==> config.mk <==
export PLATFORM = asap7
export DESIGN_NAME = temp_datapath
export DESIGN_NICKNAME = d
export VERILOG_FILES = /design/src/rtl/temp_datapath.sv
export SDC_FILE = /design/constraint.sdc
export NUM_CORES = 1
export LEC_CHECK = 0
export BUFFER_PORTS_ARGS = -buffer_cell BUFx4_ASAP7_75t_R
export CAP_MARGIN = 40
export CORE_MARGIN = 1
export CORE_UTILIZATION = 54
export CORNER = BC
export DETAILED_ROUTE_END_ITERATION = 6
export PLACE_DENSITY = 0.79
export SYNTH_ARGS = -nofsm -noshare
export SYNTH_HDL_FRONTEND = slang
export SYNTH_SLANG_ARGS = --single-unit
==> constraint.sdc <==
# times in ps, capacitances in fF
create_clock -name clk -period 170 [get_ports clk]
set_input_delay 17 -clock clk [delete_from_list [all_inputs] [get_ports clk]]
set_output_delay 17 -clock clk [all_outputs]
set_load 10 [all_outputs]
==> src/rtl/temp_datapath.sv <==
// temp_datapath: three-stage compare datapath for the temperature controller.
//   S1 captures troom/tref/dt and forms the hysteresis band edges lo/hi,
//   S2 produces the raw decision flags, S3 updates datapath_out.
//   datapath_out = {cool_done, heat_done, need_cool, need_heat}.
// Build option: define TEMP_DP_FILTER_EN to enable the per-flag persistence
// filter; without it datapath_out is simply the raw flags registered at S3.
module temp_datapath #(
   parameter int W      = 7,
   parameter int FILT_N = 3,
   parameter int CNT_W  = 2
) (
   input  logic         clk,
   input  logic         reset,
   input  logic         sample_en,
   input  logic [W-1:0] datapath_in1,
   input  logic [W-1:0] datapath_in2,
   input  logic [W-1:0] datapath_in3,
   output logic [3:0]   datapath_out,
   output logic         out_valid
);

   // Two extra bits: one for the carry of tref+dt, one for the sign of tref-dt.
   localparam int SW = W + 2;

   // The filter counter has to be able to hold FILT_N-1.
   if (FILT_N < 1 || FILT_N > (1 << CNT_W)) begin : g_bad_cfg
      $error("temp_datapath: FILT_N must be >=1 and CNT_W must hold FILT_N-1");
   end

   logic [2:0]            vld_pipe;   // [0] S1 holds a sample, [1] S2, [2] out_valid
   logic [W-1:0]          s1_troom;
   logic [W-1:0]          s1_tref;
   logic signed [SW-1:0]  s1_lo;
   logic signed [SW-1:0]  s1_hi;
   logic [3:0]            s2_raw;
   logic signed [SW-1:0]  troom_s;
   logic signed [SW-1:0]  tref_s;

   assign out_valid = vld_pipe[2];
   assign troom_s   = $signed({2'b00, s1_troom});
   assign tref_s    = $signed({2'b00, s1_tref});

   // Valid shift register; reset drops every sample in flight.
   always_ff @(posedge clk or posedge reset) begin
      if (reset) vld_pipe <= '0;
      else       vld_pipe <= {vld_pipe[1:0], sample_en};
   end

   // S1: capture operands and form the band edges; the widened signed math never wraps.
   always_ff @(posedge clk or posedge reset) begin
      if (reset) begin
         s1_troom <= '0;
         s1_tref  <= '0;
         s1_lo    <= '0;
         s1_hi    <= '0;
      end else if (sample_en) begin
         s1_troom <= datapath_in1;
         s1_tref  <= datapath_in2;
         s1_lo    <= $signed({2'b00, datapath_in2}) - $signed({2'b00, datapath_in3});
         s1_hi    <= $signed({2'b00, datapath_in2}) + $signed({2'b00, datapath_in3});
      end
   end

   // S2: raw flags; lo<=hi always, so need_heat and need_cool cannot both be set.
   always_ff @(posedge clk or posedge reset) begin
      if (reset) begin
         s2_raw <= '0;
      end else if (vld_pipe[0]) begin
         s2_raw[0] <= troom_s <  s1_lo;
         s2_raw[1] <= troom_s >  s1_hi;
         s2_raw[2] <= troom_s >= tref_s;
         s2_raw[3] <= troom_s <= tref_s;
      end
   end

`ifdef TEMP_DP_FILTER_EN
   logic [3:0][CNT_W-1:0] cnt;
   logic [3:0]            blocked;

   // A need_heat/need_cool rise waits while the opposite filtered flag is still set.
   assign blocked = {2'b00, s2_raw[1] & datapath_out[0], s2_raw[0] & datapath_out[1]};

   // S3: persistence filter. A flag changes only after FILT_N consecutive
   // disagreeing samples; a blocked rise keeps its counter parked at the
   // threshold so it takes effect on the next disagreeing sample.
   always_ff @(posedge clk or posedge reset) begin
      if (reset) begin
         datapath_out <= '0;
         cnt          <= '0;
      end else if (vld_pipe[1]) begin
         for (int i = 0; i < 4; i++) begin
            if (s2_raw[i] == datapath_out[i]) begin
               cnt[i] <= '0;
            end else if (cnt[i] == CNT_W'(FILT_N - 1)) begin
               if (!blocked[i]) begin
                  datapath_out[i] <= s2_raw[i];
                  cnt[i]          <= '0;
               end
            end else begin
               cnt[i] <= cnt[i] + 1'b1;
            end
         end
      end
   end
`else
   // S3: unfiltered, the raw flags go straight to the output register.
   always_ff @(posedge clk or posedge reset) begin
      if (reset)            datapath_out <= '0;
      else if (vld_pipe[1]) datapath_out <= s2_raw;
   end
`endif

endmodule

# [After elaboration in Yosys (flattened, before gate mapping)]
# Index checks and enable logic that the tools add are counted.
[word_totals] register_bits=43 latch_bits=0 ramBits=0 rom_bits=0 input_bits=24 output_inout_bits=5 elab_cells=13 memories=0
[classes] addsub=2 mul=0 div_mod_pow=0 order_cmp=4 eq_ne=0 n_shift=0 muxes=0 n_bitwise=0 reduce_logical=0
[ops] operator="8-bit by 9-bit > comparator with 1-bit output" n=1
[ops] operator="8-bit by 9-bit < comparator with 1-bit output" n=1
[ops] operator="7-bit by 7-bit adder with 8-bit output" n=1
[ops] operator="7-bit by 7-bit subtractor with 8-bit output" n=1
[ops] operator="7-bit >= comparator" n=1
[ops] operator="7-bit less-or-equal comparator" n=1

# [Depth between registers and ports, before layout]
# Gate-level depths: netlist of the first run.
[depth] ltp_word=1 ltp_mapped=9 ltp_nobuf=9

# [Worst setup path after synthesis of the first run]
# No wires, ideal clock.
[synth_timing] path_type="input to register" startpoint="input datapath_in2[3]" endpoint="register s1_lo[6]" setup_time_ps=14.7 t_arrival_ps=170.7 required_ps=155.3 setup_slack_ps=-15.4 path_stages=8 n_path_buf=1 path_cell_list="BUFx3 OA211x2 AO21x1 AO221x1 OA21x2 FAx1 NAND2x1 OA21x2"
[synth_between] elab_chain_cells=1
[synth_rtl] element="start, declared" line_no="16" text="input logic [W-1:0] datapath_in2,"
[synth_rtl] element="7-bit by 7-bit subtractor with 8-bit output" line_no="59" text="s1_lo <= $signed({2'b00, datapath_in2}) - $signed({2'b00, datapath_in3});"
[synth_rtl] element="end signal, assigned" line_no="59"
[synth_rtl] element="end, declared" line_no="33" text="logic signed [SW-1:0] s1_lo;"
# No other way between the ends.
# A chain may end at the register's enable or synchronous reset.

# [Worst setup path in the final report of the first run]
[layout_timing] startpoint="register s1_troom[4]" endpoint="register s2_raw[1]"
[layout_between] elab_chain_cells=1
[layout_rtl] element="start, declared" line_no="31" text="logic [W-1:0] s1_troom;"
[layout_rtl] element="start signal, assigned" line_no="57" text="s1_troom <= datapath_in1;"
[layout_rtl] element="8-bit by 9-bit > comparator with 1-bit output" line_no="70" text="s2_raw[1] <= troom_s > s1_hi;"
[layout_rtl] element="end signal, assigned" line_no="70"
[layout_rtl] element="end, declared" line_no="35" text="logic [3:0] s2_raw;"
# No other way between the ends.

==> metrics, run 1 <==
net switching power figure 339 µW; # clock sinks 40; data arrival time of the critical path 203 ps; number of H-tree branching levels 2; ratio of final minimum period to clock period 104%; crit path time final 177 ps; number of library cell types mapped by synthesis 37; gpl congestion 0.542; tightest hold margin 3.33 ps; combinational share of power 39.0%; final clock skew between 4 and 5 ps; Root Buffer Master BUFx2; area of the mapped netlist 36.5 µm²; initial cell density of the core 55.3%; final hold viol count 0; Worst Tran Pin Value 88.0 ps; violation count after the first detailed-routing iteration 67; IO Count 29; switching fraction of total power approximately 33%; Setup CP Type reg2reg; vias after detailed routing about 2,600; GR Util All Layers around 8%; TritonCTS clock tree built; area of the multi-input gates 18.6 µm²; latest clock arrival within the worst-skew pair 40 ps; area growth from synthesis to layout 28.7%; setup repair after global routing missed its margin yes; relative contribution of sequential cells to total power about 40%; post-synthesis cell type with the largest combined area DFFASRHQNx1; Total Wirelength 625 µm; Max Fclk 5.63 GHz; Primary FF master, synth DFFASRHQNx1; status complete, but fails checks; Clk pin slew, worst setup/hold paths 26 ps; area taken by flip-flops and latches 15.2 µm²; site row count 30; critical path capture point type flip-flop; minimum setup slack in the final design -7.47 ps; vias in the first global route 2,539; final count of pins violating max slew 0; max-cap check violation count 0; wire length of the first global-routing pass 1070 µm; IR Drop Worst-Case VDD 6.19 mV; Antenna Cells 0; Overflow after GRT 0; number of vias per cell after detailed routing slightly above 6; area share of the largest cell type after synthesis 41.5%; share of layout cells above drive strength 1 about half; sequential-to-total area share from yosys stat just over 40%; 1st-pass router iterations 2; crit path launch type flip-flop; number of antenna-violating nets in the routed design 0; Async S/R FF share, synth 100%; largest net degree at the start of global routing 41; Min-Delay Path Depth 2; placed instance area 45.4 µm²; number of nets at the end of the flow ~390; synthesized netlist cell count ~250; remaining routing DRC violations 0; Static Leak ~0.025 µW; Avg Synthesized Cell Area 0.147 µm²; buffer levels on the longest clock path 2; Die H 10.2 µm; top post-synthesis cells by area DFFASRHQNx1 42%, OA21x2 7.5%, NAND2x1 6.7%, XNOR2x2 6.1%, MAJx2 4.0%; number of synthesized register bits 40; Yosys warning count 1; area enclosed by the die boundary 105 µm²; total of fill cells in the finished design 339; final total negative setup slack -15.1 ps; P per Cell Area 21,600 nW/µm²; total of endpoints with negative setup slack in the final report 3; average wire length per cell after detail routing 1.48 µm; cells on worst reg2reg path 6; power share of the clock group 20.8%; max_slew headroom roughly 72%; Max Fanout on Critical Path 2; Core ar. roughly 66 µm²; number of buffers created by CTS 5; class of the tightest hold or removal check in2reg; Required @ worst endpoint 196 ps; chip width 10.2 µm; cell area after layout roughly 47 µm²; post-detail-place hpwl 494 µm; failing checks negative setup slack; Pint 678 µW; PortBufs 28
-- synth_stat cells (7+ instances only) --
master,instances
AOI21x1,7
NAND2x1,28
AND2x2,11
INVx1,31
NOR2x1,7
XNOR2x2,14
BUFx2,8
OA211x2,7
MAJx2,11
AO21x1,8
OA21x2,27
DFFASRHQNx1,40
-- state kept, by name (all words and copies together), names as in the netlist --
signal and count:
datapath_out 4, s2_raw 4, vld_pipe 3, s1_troom 7
s1_lo 7, s1_tref 7, s1_hi 8
-- cell type report --
cell class	instances	area share, %
Tie cell	40	3.72
Multi-Input combinational cell	158	39.6
Timing Repair Buffer	77	15.1
Sequential cell	40	32.3
Inverter	38	3.91
Tap cell	60	3.72
Clock buffer	7	1.52
Clock inverter	1	0.155
-- final timing paths --
check                                 from     endpoint  slack (ps)
setup / recovery               s1_troom[4]    s2_raw[1]          -7
hold / removal             datapath_in2[5]   s1_tref[5]           3
setup reg to reg               s1_troom[4]    s2_raw[1]          -7
hold reg to reg                vld_pipe[0]  vld_pipe[1]          37
max in group asynchronous            reset   s1_tref[6]         140
min in group asynchronous            reset   s1_tref[0]           8
-- through the flow --
stage | total power [µW] | worst slack, ps | util, % | cells
after floorplan | 709 | -15.4 | - | 287
after global placement | 800 | -29.7 | 68.7 | 402
after detailed placement | 806 | -33.6 | 68.7 | 402
after CTS | 1010 | -5.93 | 70.6 | 417
after global routing | 1040 | -9.54 | 71.2 | 421
final | 1020 | -7.47 | 71.2 | 421
-- worst max-delay path, stage by stage, from the launching register on --
cell and delay, ps:
DFFASRHQNx1 53, XOR2x1 22, AOI221x1 15, AND4x1 28, AO32x1 19, AO21x1 12
AO22x2 15
-- cell families after synthesis --
family                     synth area share (%)
AOI/OAI and AO/OA                          23.7
xor gates and xnor gates                   8.42
adders and majority gates                  6.19
buffers and inverters                      7.54
DFF                                        41.5
other                                     0.120
and+or+nand+nor                            12.5
-- routing by layer --
layer  global-route usage (%)  vias up  part of all wire [%]  wire length, µm
M1                          -     1004                     -                -
M2                       17.0     1446                    36              225
M3                       17.3      110                    53              334
M4                       1.96       14                   7.4               46
M5                       2.50        0                   3.0               19
M6                          0        0                     0                0
M7                          0        -                     0                0
-- what timing repair did --
action | CTS | global route
setup endpoints to repair | 3 | 4
hold endpoints to repair | 7 | 1
pin swaps | 0 | 8
cloned | 0 | 0
setup buffers | 0 | 3
gates resized for setup | 0 | 1
hold buffers | 7 | 1
-- power by group through the flow --
stage          Sequential [µW]  Clock, µW  Combinational (µW)
2_1_floorplan              415          0                 294
3_3_place_gp               417          0                 383
3_5_place_dp               418          0                 388
4_1_cts                    409        212                 392
5_1_grt                    412        221                 412
6_report                   409        211                 397
-- placed cells by master (no fill, tap or decap), drive strengths merged --
cell and n:
AOI221 2, AOI21 7, AND4 2, OAI22 1, OR3 2, BUF 84, AND2 11, OR2 1
OA222 3, OA221 1, AO21 10, MAJ 11, TIEHI 40, XNOR2 15, OA21 27, XOR2 4
INV 39, AOI22 4, NAND2 28, AND3 1, NOR2 7, FA 4, DFFASRHQN 40, OA211 7
AO221 5, AO22 2, AO222 2, AO32 1
Power figures use the tool's default switching activity.
==> inputs of run 2 (changes only) <==
CORE_UTILIZATION = 55   (was 54)
CTS_BUF_LIST = BUFx2_ASAP7_75t_R   (was unset)
PLACE_DENSITY = 0.8   (was 0.79)
clock period = 146 ps   (was 170 ps; I/O delays follow)
==> run 2 against run 1 <==
Against the previous run: the run still ends with negative setup slack unresolved; design area rose by 3.0%; sequential power increased by 15%; highest routed layer unchanged; wire length is 0.32% lower; combinational power up 25%; register-to-register slack lost 22 ps.
==> metrics, run 2 (synthesis results as in run 1) <==
Clk pin slew, worst setup/hold paths 24 ps (-2 ps); buffer levels on the longest clock path 2 (unchanged); CP max stage cell DFFASRHQNx1; area taken by flip-flops and latches 15.2 µm² (unchanged); post-detail-place hpwl 491 µm (-0.63%); Overflow after GRT 0 (unchanged); number of buffers created by CTS 5 (unchanged); Required @ worst endpoint 173 ps (-22 ps); area of the multi-input gates 18.6 µm² (unchanged); Total Wirelength 623 µm (-0.32%); tightest hold margin 4.83 ps (+1.51 ps); gpl congestion 0.538 (-0.72%); P per Cell Area 23,400 nW/µm² (+8.2%); Static Leak 0.0263 µW (+5.3%); max_slew headroom 71.1% (-1.4 points); Worst Tran Pin Value 92.6 ps (+4.58 ps); Core ar. 63.4 µm² (-4.0%); kind of cell adding the most delay to the critical path compound AO/OA/AOI/OAI gates; violation count after the first detailed-routing iteration 80 (+19%); critical path capture point type flip-flop; number of antenna-violating nets in the routed design 0 (unchanged); latest clock arrival within the worst-skew pair 39 ps (about the same); most common cell after layout, fill and taps aside BUFx3; total of fill cells in the finished design 332 (-2.1%); reg-to-reg slack, setup -29 ps (-22 ps); sequence of cells on the critical path AND2x2 -> OA222x2 -> AO222x2 -> AO21x1 -> AOI22x1; PortBufs 28 (unchanged); largest net degree at the start of global routing 41 (unchanged); IO Count 29 (unchanged); final count of pins violating max slew 0 (unchanged); number of vias per cell after detailed routing 6.09 (-0.34%); share of layout cells above drive strength 1 51.1% (+2.3 points); area growth from synthesis to layout 32.6%; average wire length per cell after detail routing 1.45 µm (-2.4%); core utilization of the finished layout 76.4% (+5.2 points); wire length of the first global-routing pass 1080 µm (+1.2%); site row count 29 (-3.3%); failing checks negative setup slack; crit path time final 175 ps (-2.24 ps); vias after detailed routing 2,620 (+1.8%); IR Drop Worst-Case VDD 6.35 mV (+2.6%); # clock sinks 40 (unchanged); Antenna Cells 0 (unchanged); minimum setup slack in the final design -29.2 ps (-21.8 ps); final hold viol count 0 (unchanged); class of the tightest hold or removal check in2reg; Max Fanout on Critical Path 5 (+3); cell area after layout 48.4 µm² (+3.0%); chip width 10.2 µm (-0.73%); ratio of final minimum period to clock period 120% (+16 points); Buf/Inv on CP 0 (unchanged); total of endpoints with negative setup slack in the final report 5 (+2); 1st-pass router iterations 4 (+2); commonest cells after routing, fill and taps aside 50 x BUFx3, 40 x DFFASRHQNx1, 40 x TIEHIx1, 28 x NAND2x1; data arrival time of the critical path 203 ps (about the same); max reg flops 8 (unchanged); Root Buffer Master BUFx2; crit path launch type flip-flop; area enclosed by the die boundary 103 µm² (-1.5%); Setup CP Type reg2reg; GR Util All Layers 8.22% (+0.22 points); initial cell density of the core 57.6% (+2.3 points); status complete, but fails checks; Die H 10.2 µm (-0.73%); placed instance area 46.7 µm² (+2.9%); max-cap check violation count 0 (unchanged); dpl ws -53.6 ps (-19.9 ps); TritonCTS clock tree built; vias in the first global route 2,589 (+2.0%); final clock skew 2.87 ps (-1.23 ps); setup repair after global routing missed its margin yes; number of H-tree branching levels 2 (unchanged); register containing the most flip-flops in the final layout s1_hi; Max Fclk 5.71 GHz (+1.3%); remaining routing DRC violations 0 (unchanged); delay of the slowest critical-path stage 60 ps (+7 ps); number of nets at the end of the flow 402 (+3.6%)
==> run 2: what timing repair did <==
action | CTS | global route
hold endpoints to repair | 9 | 0
setup buffers | 2 | 0
endpoints found under the setup margin | 8 | 8
pin swaps | 15 | 7
resized for setup | 17 | 2
hold buffers | 9 | 0
==> run 2: final timing paths <==
path,from,end,cells past startpoint
max reg2reg,s1_troom[3],s2_raw[3],5
max in group asynchronous,reset,s1_tref[5],3
min in group asynchronous,reset,datapath_out[3],3
max,s1_troom[3],s2_raw[3],5
min,datapath_in1[4],s1_troom[4],3
min reg2reg,s2_raw[3],s2_raw[3],1
==> run 2: through the flow <==
step           power (µW)  std cells  setup TNS (ps)
2_1_floorplan         828        287            -180
3_3_place_gp          959        414            -423
3_5_place_dp          965        414            -447
4_1_cts              1140        430            -104
5_1_grt              1170        430            -123
6_report             1130        430           -98.4
==> run 2: cell type report <==
type                            instances  area share (%)
Inverter                               38            3.94
Tap cell                               58            3.49
Clock buffer                            5           0.753
Multi-Input combinational cell        158            38.5
Tie cell                               40            3.61
Timing Repair Buffer                   91            18.4
Sequential cell                        40            31.3
==> run 2: worst reg2reg max path, stage by stage, from the launching register on <==
cell and delay [ps]:
DFFASRHQNx1 60, AND2x2 24, OA222x2 22, AO222x2 29, AO21x1 19, AOI22x1 11
==> run 2: where the power goes <==
group          internal (µW)  total [µW]  switching (µW)
logic                    282         496             214
registers                422         471            49.3
clock network           46.8         167             120
==> run 2: routing by layer <==
layer  track usage [%]  routed length (µm)  vias to the layer above
M5                2.87                  20                        0
M2                17.0                 219                     1461
M4                2.23                  53                       17
M1                   -                   -                     1029
M3                17.8                 330                      113
M6                   0                   0                        0
M7                   0                   0                        -
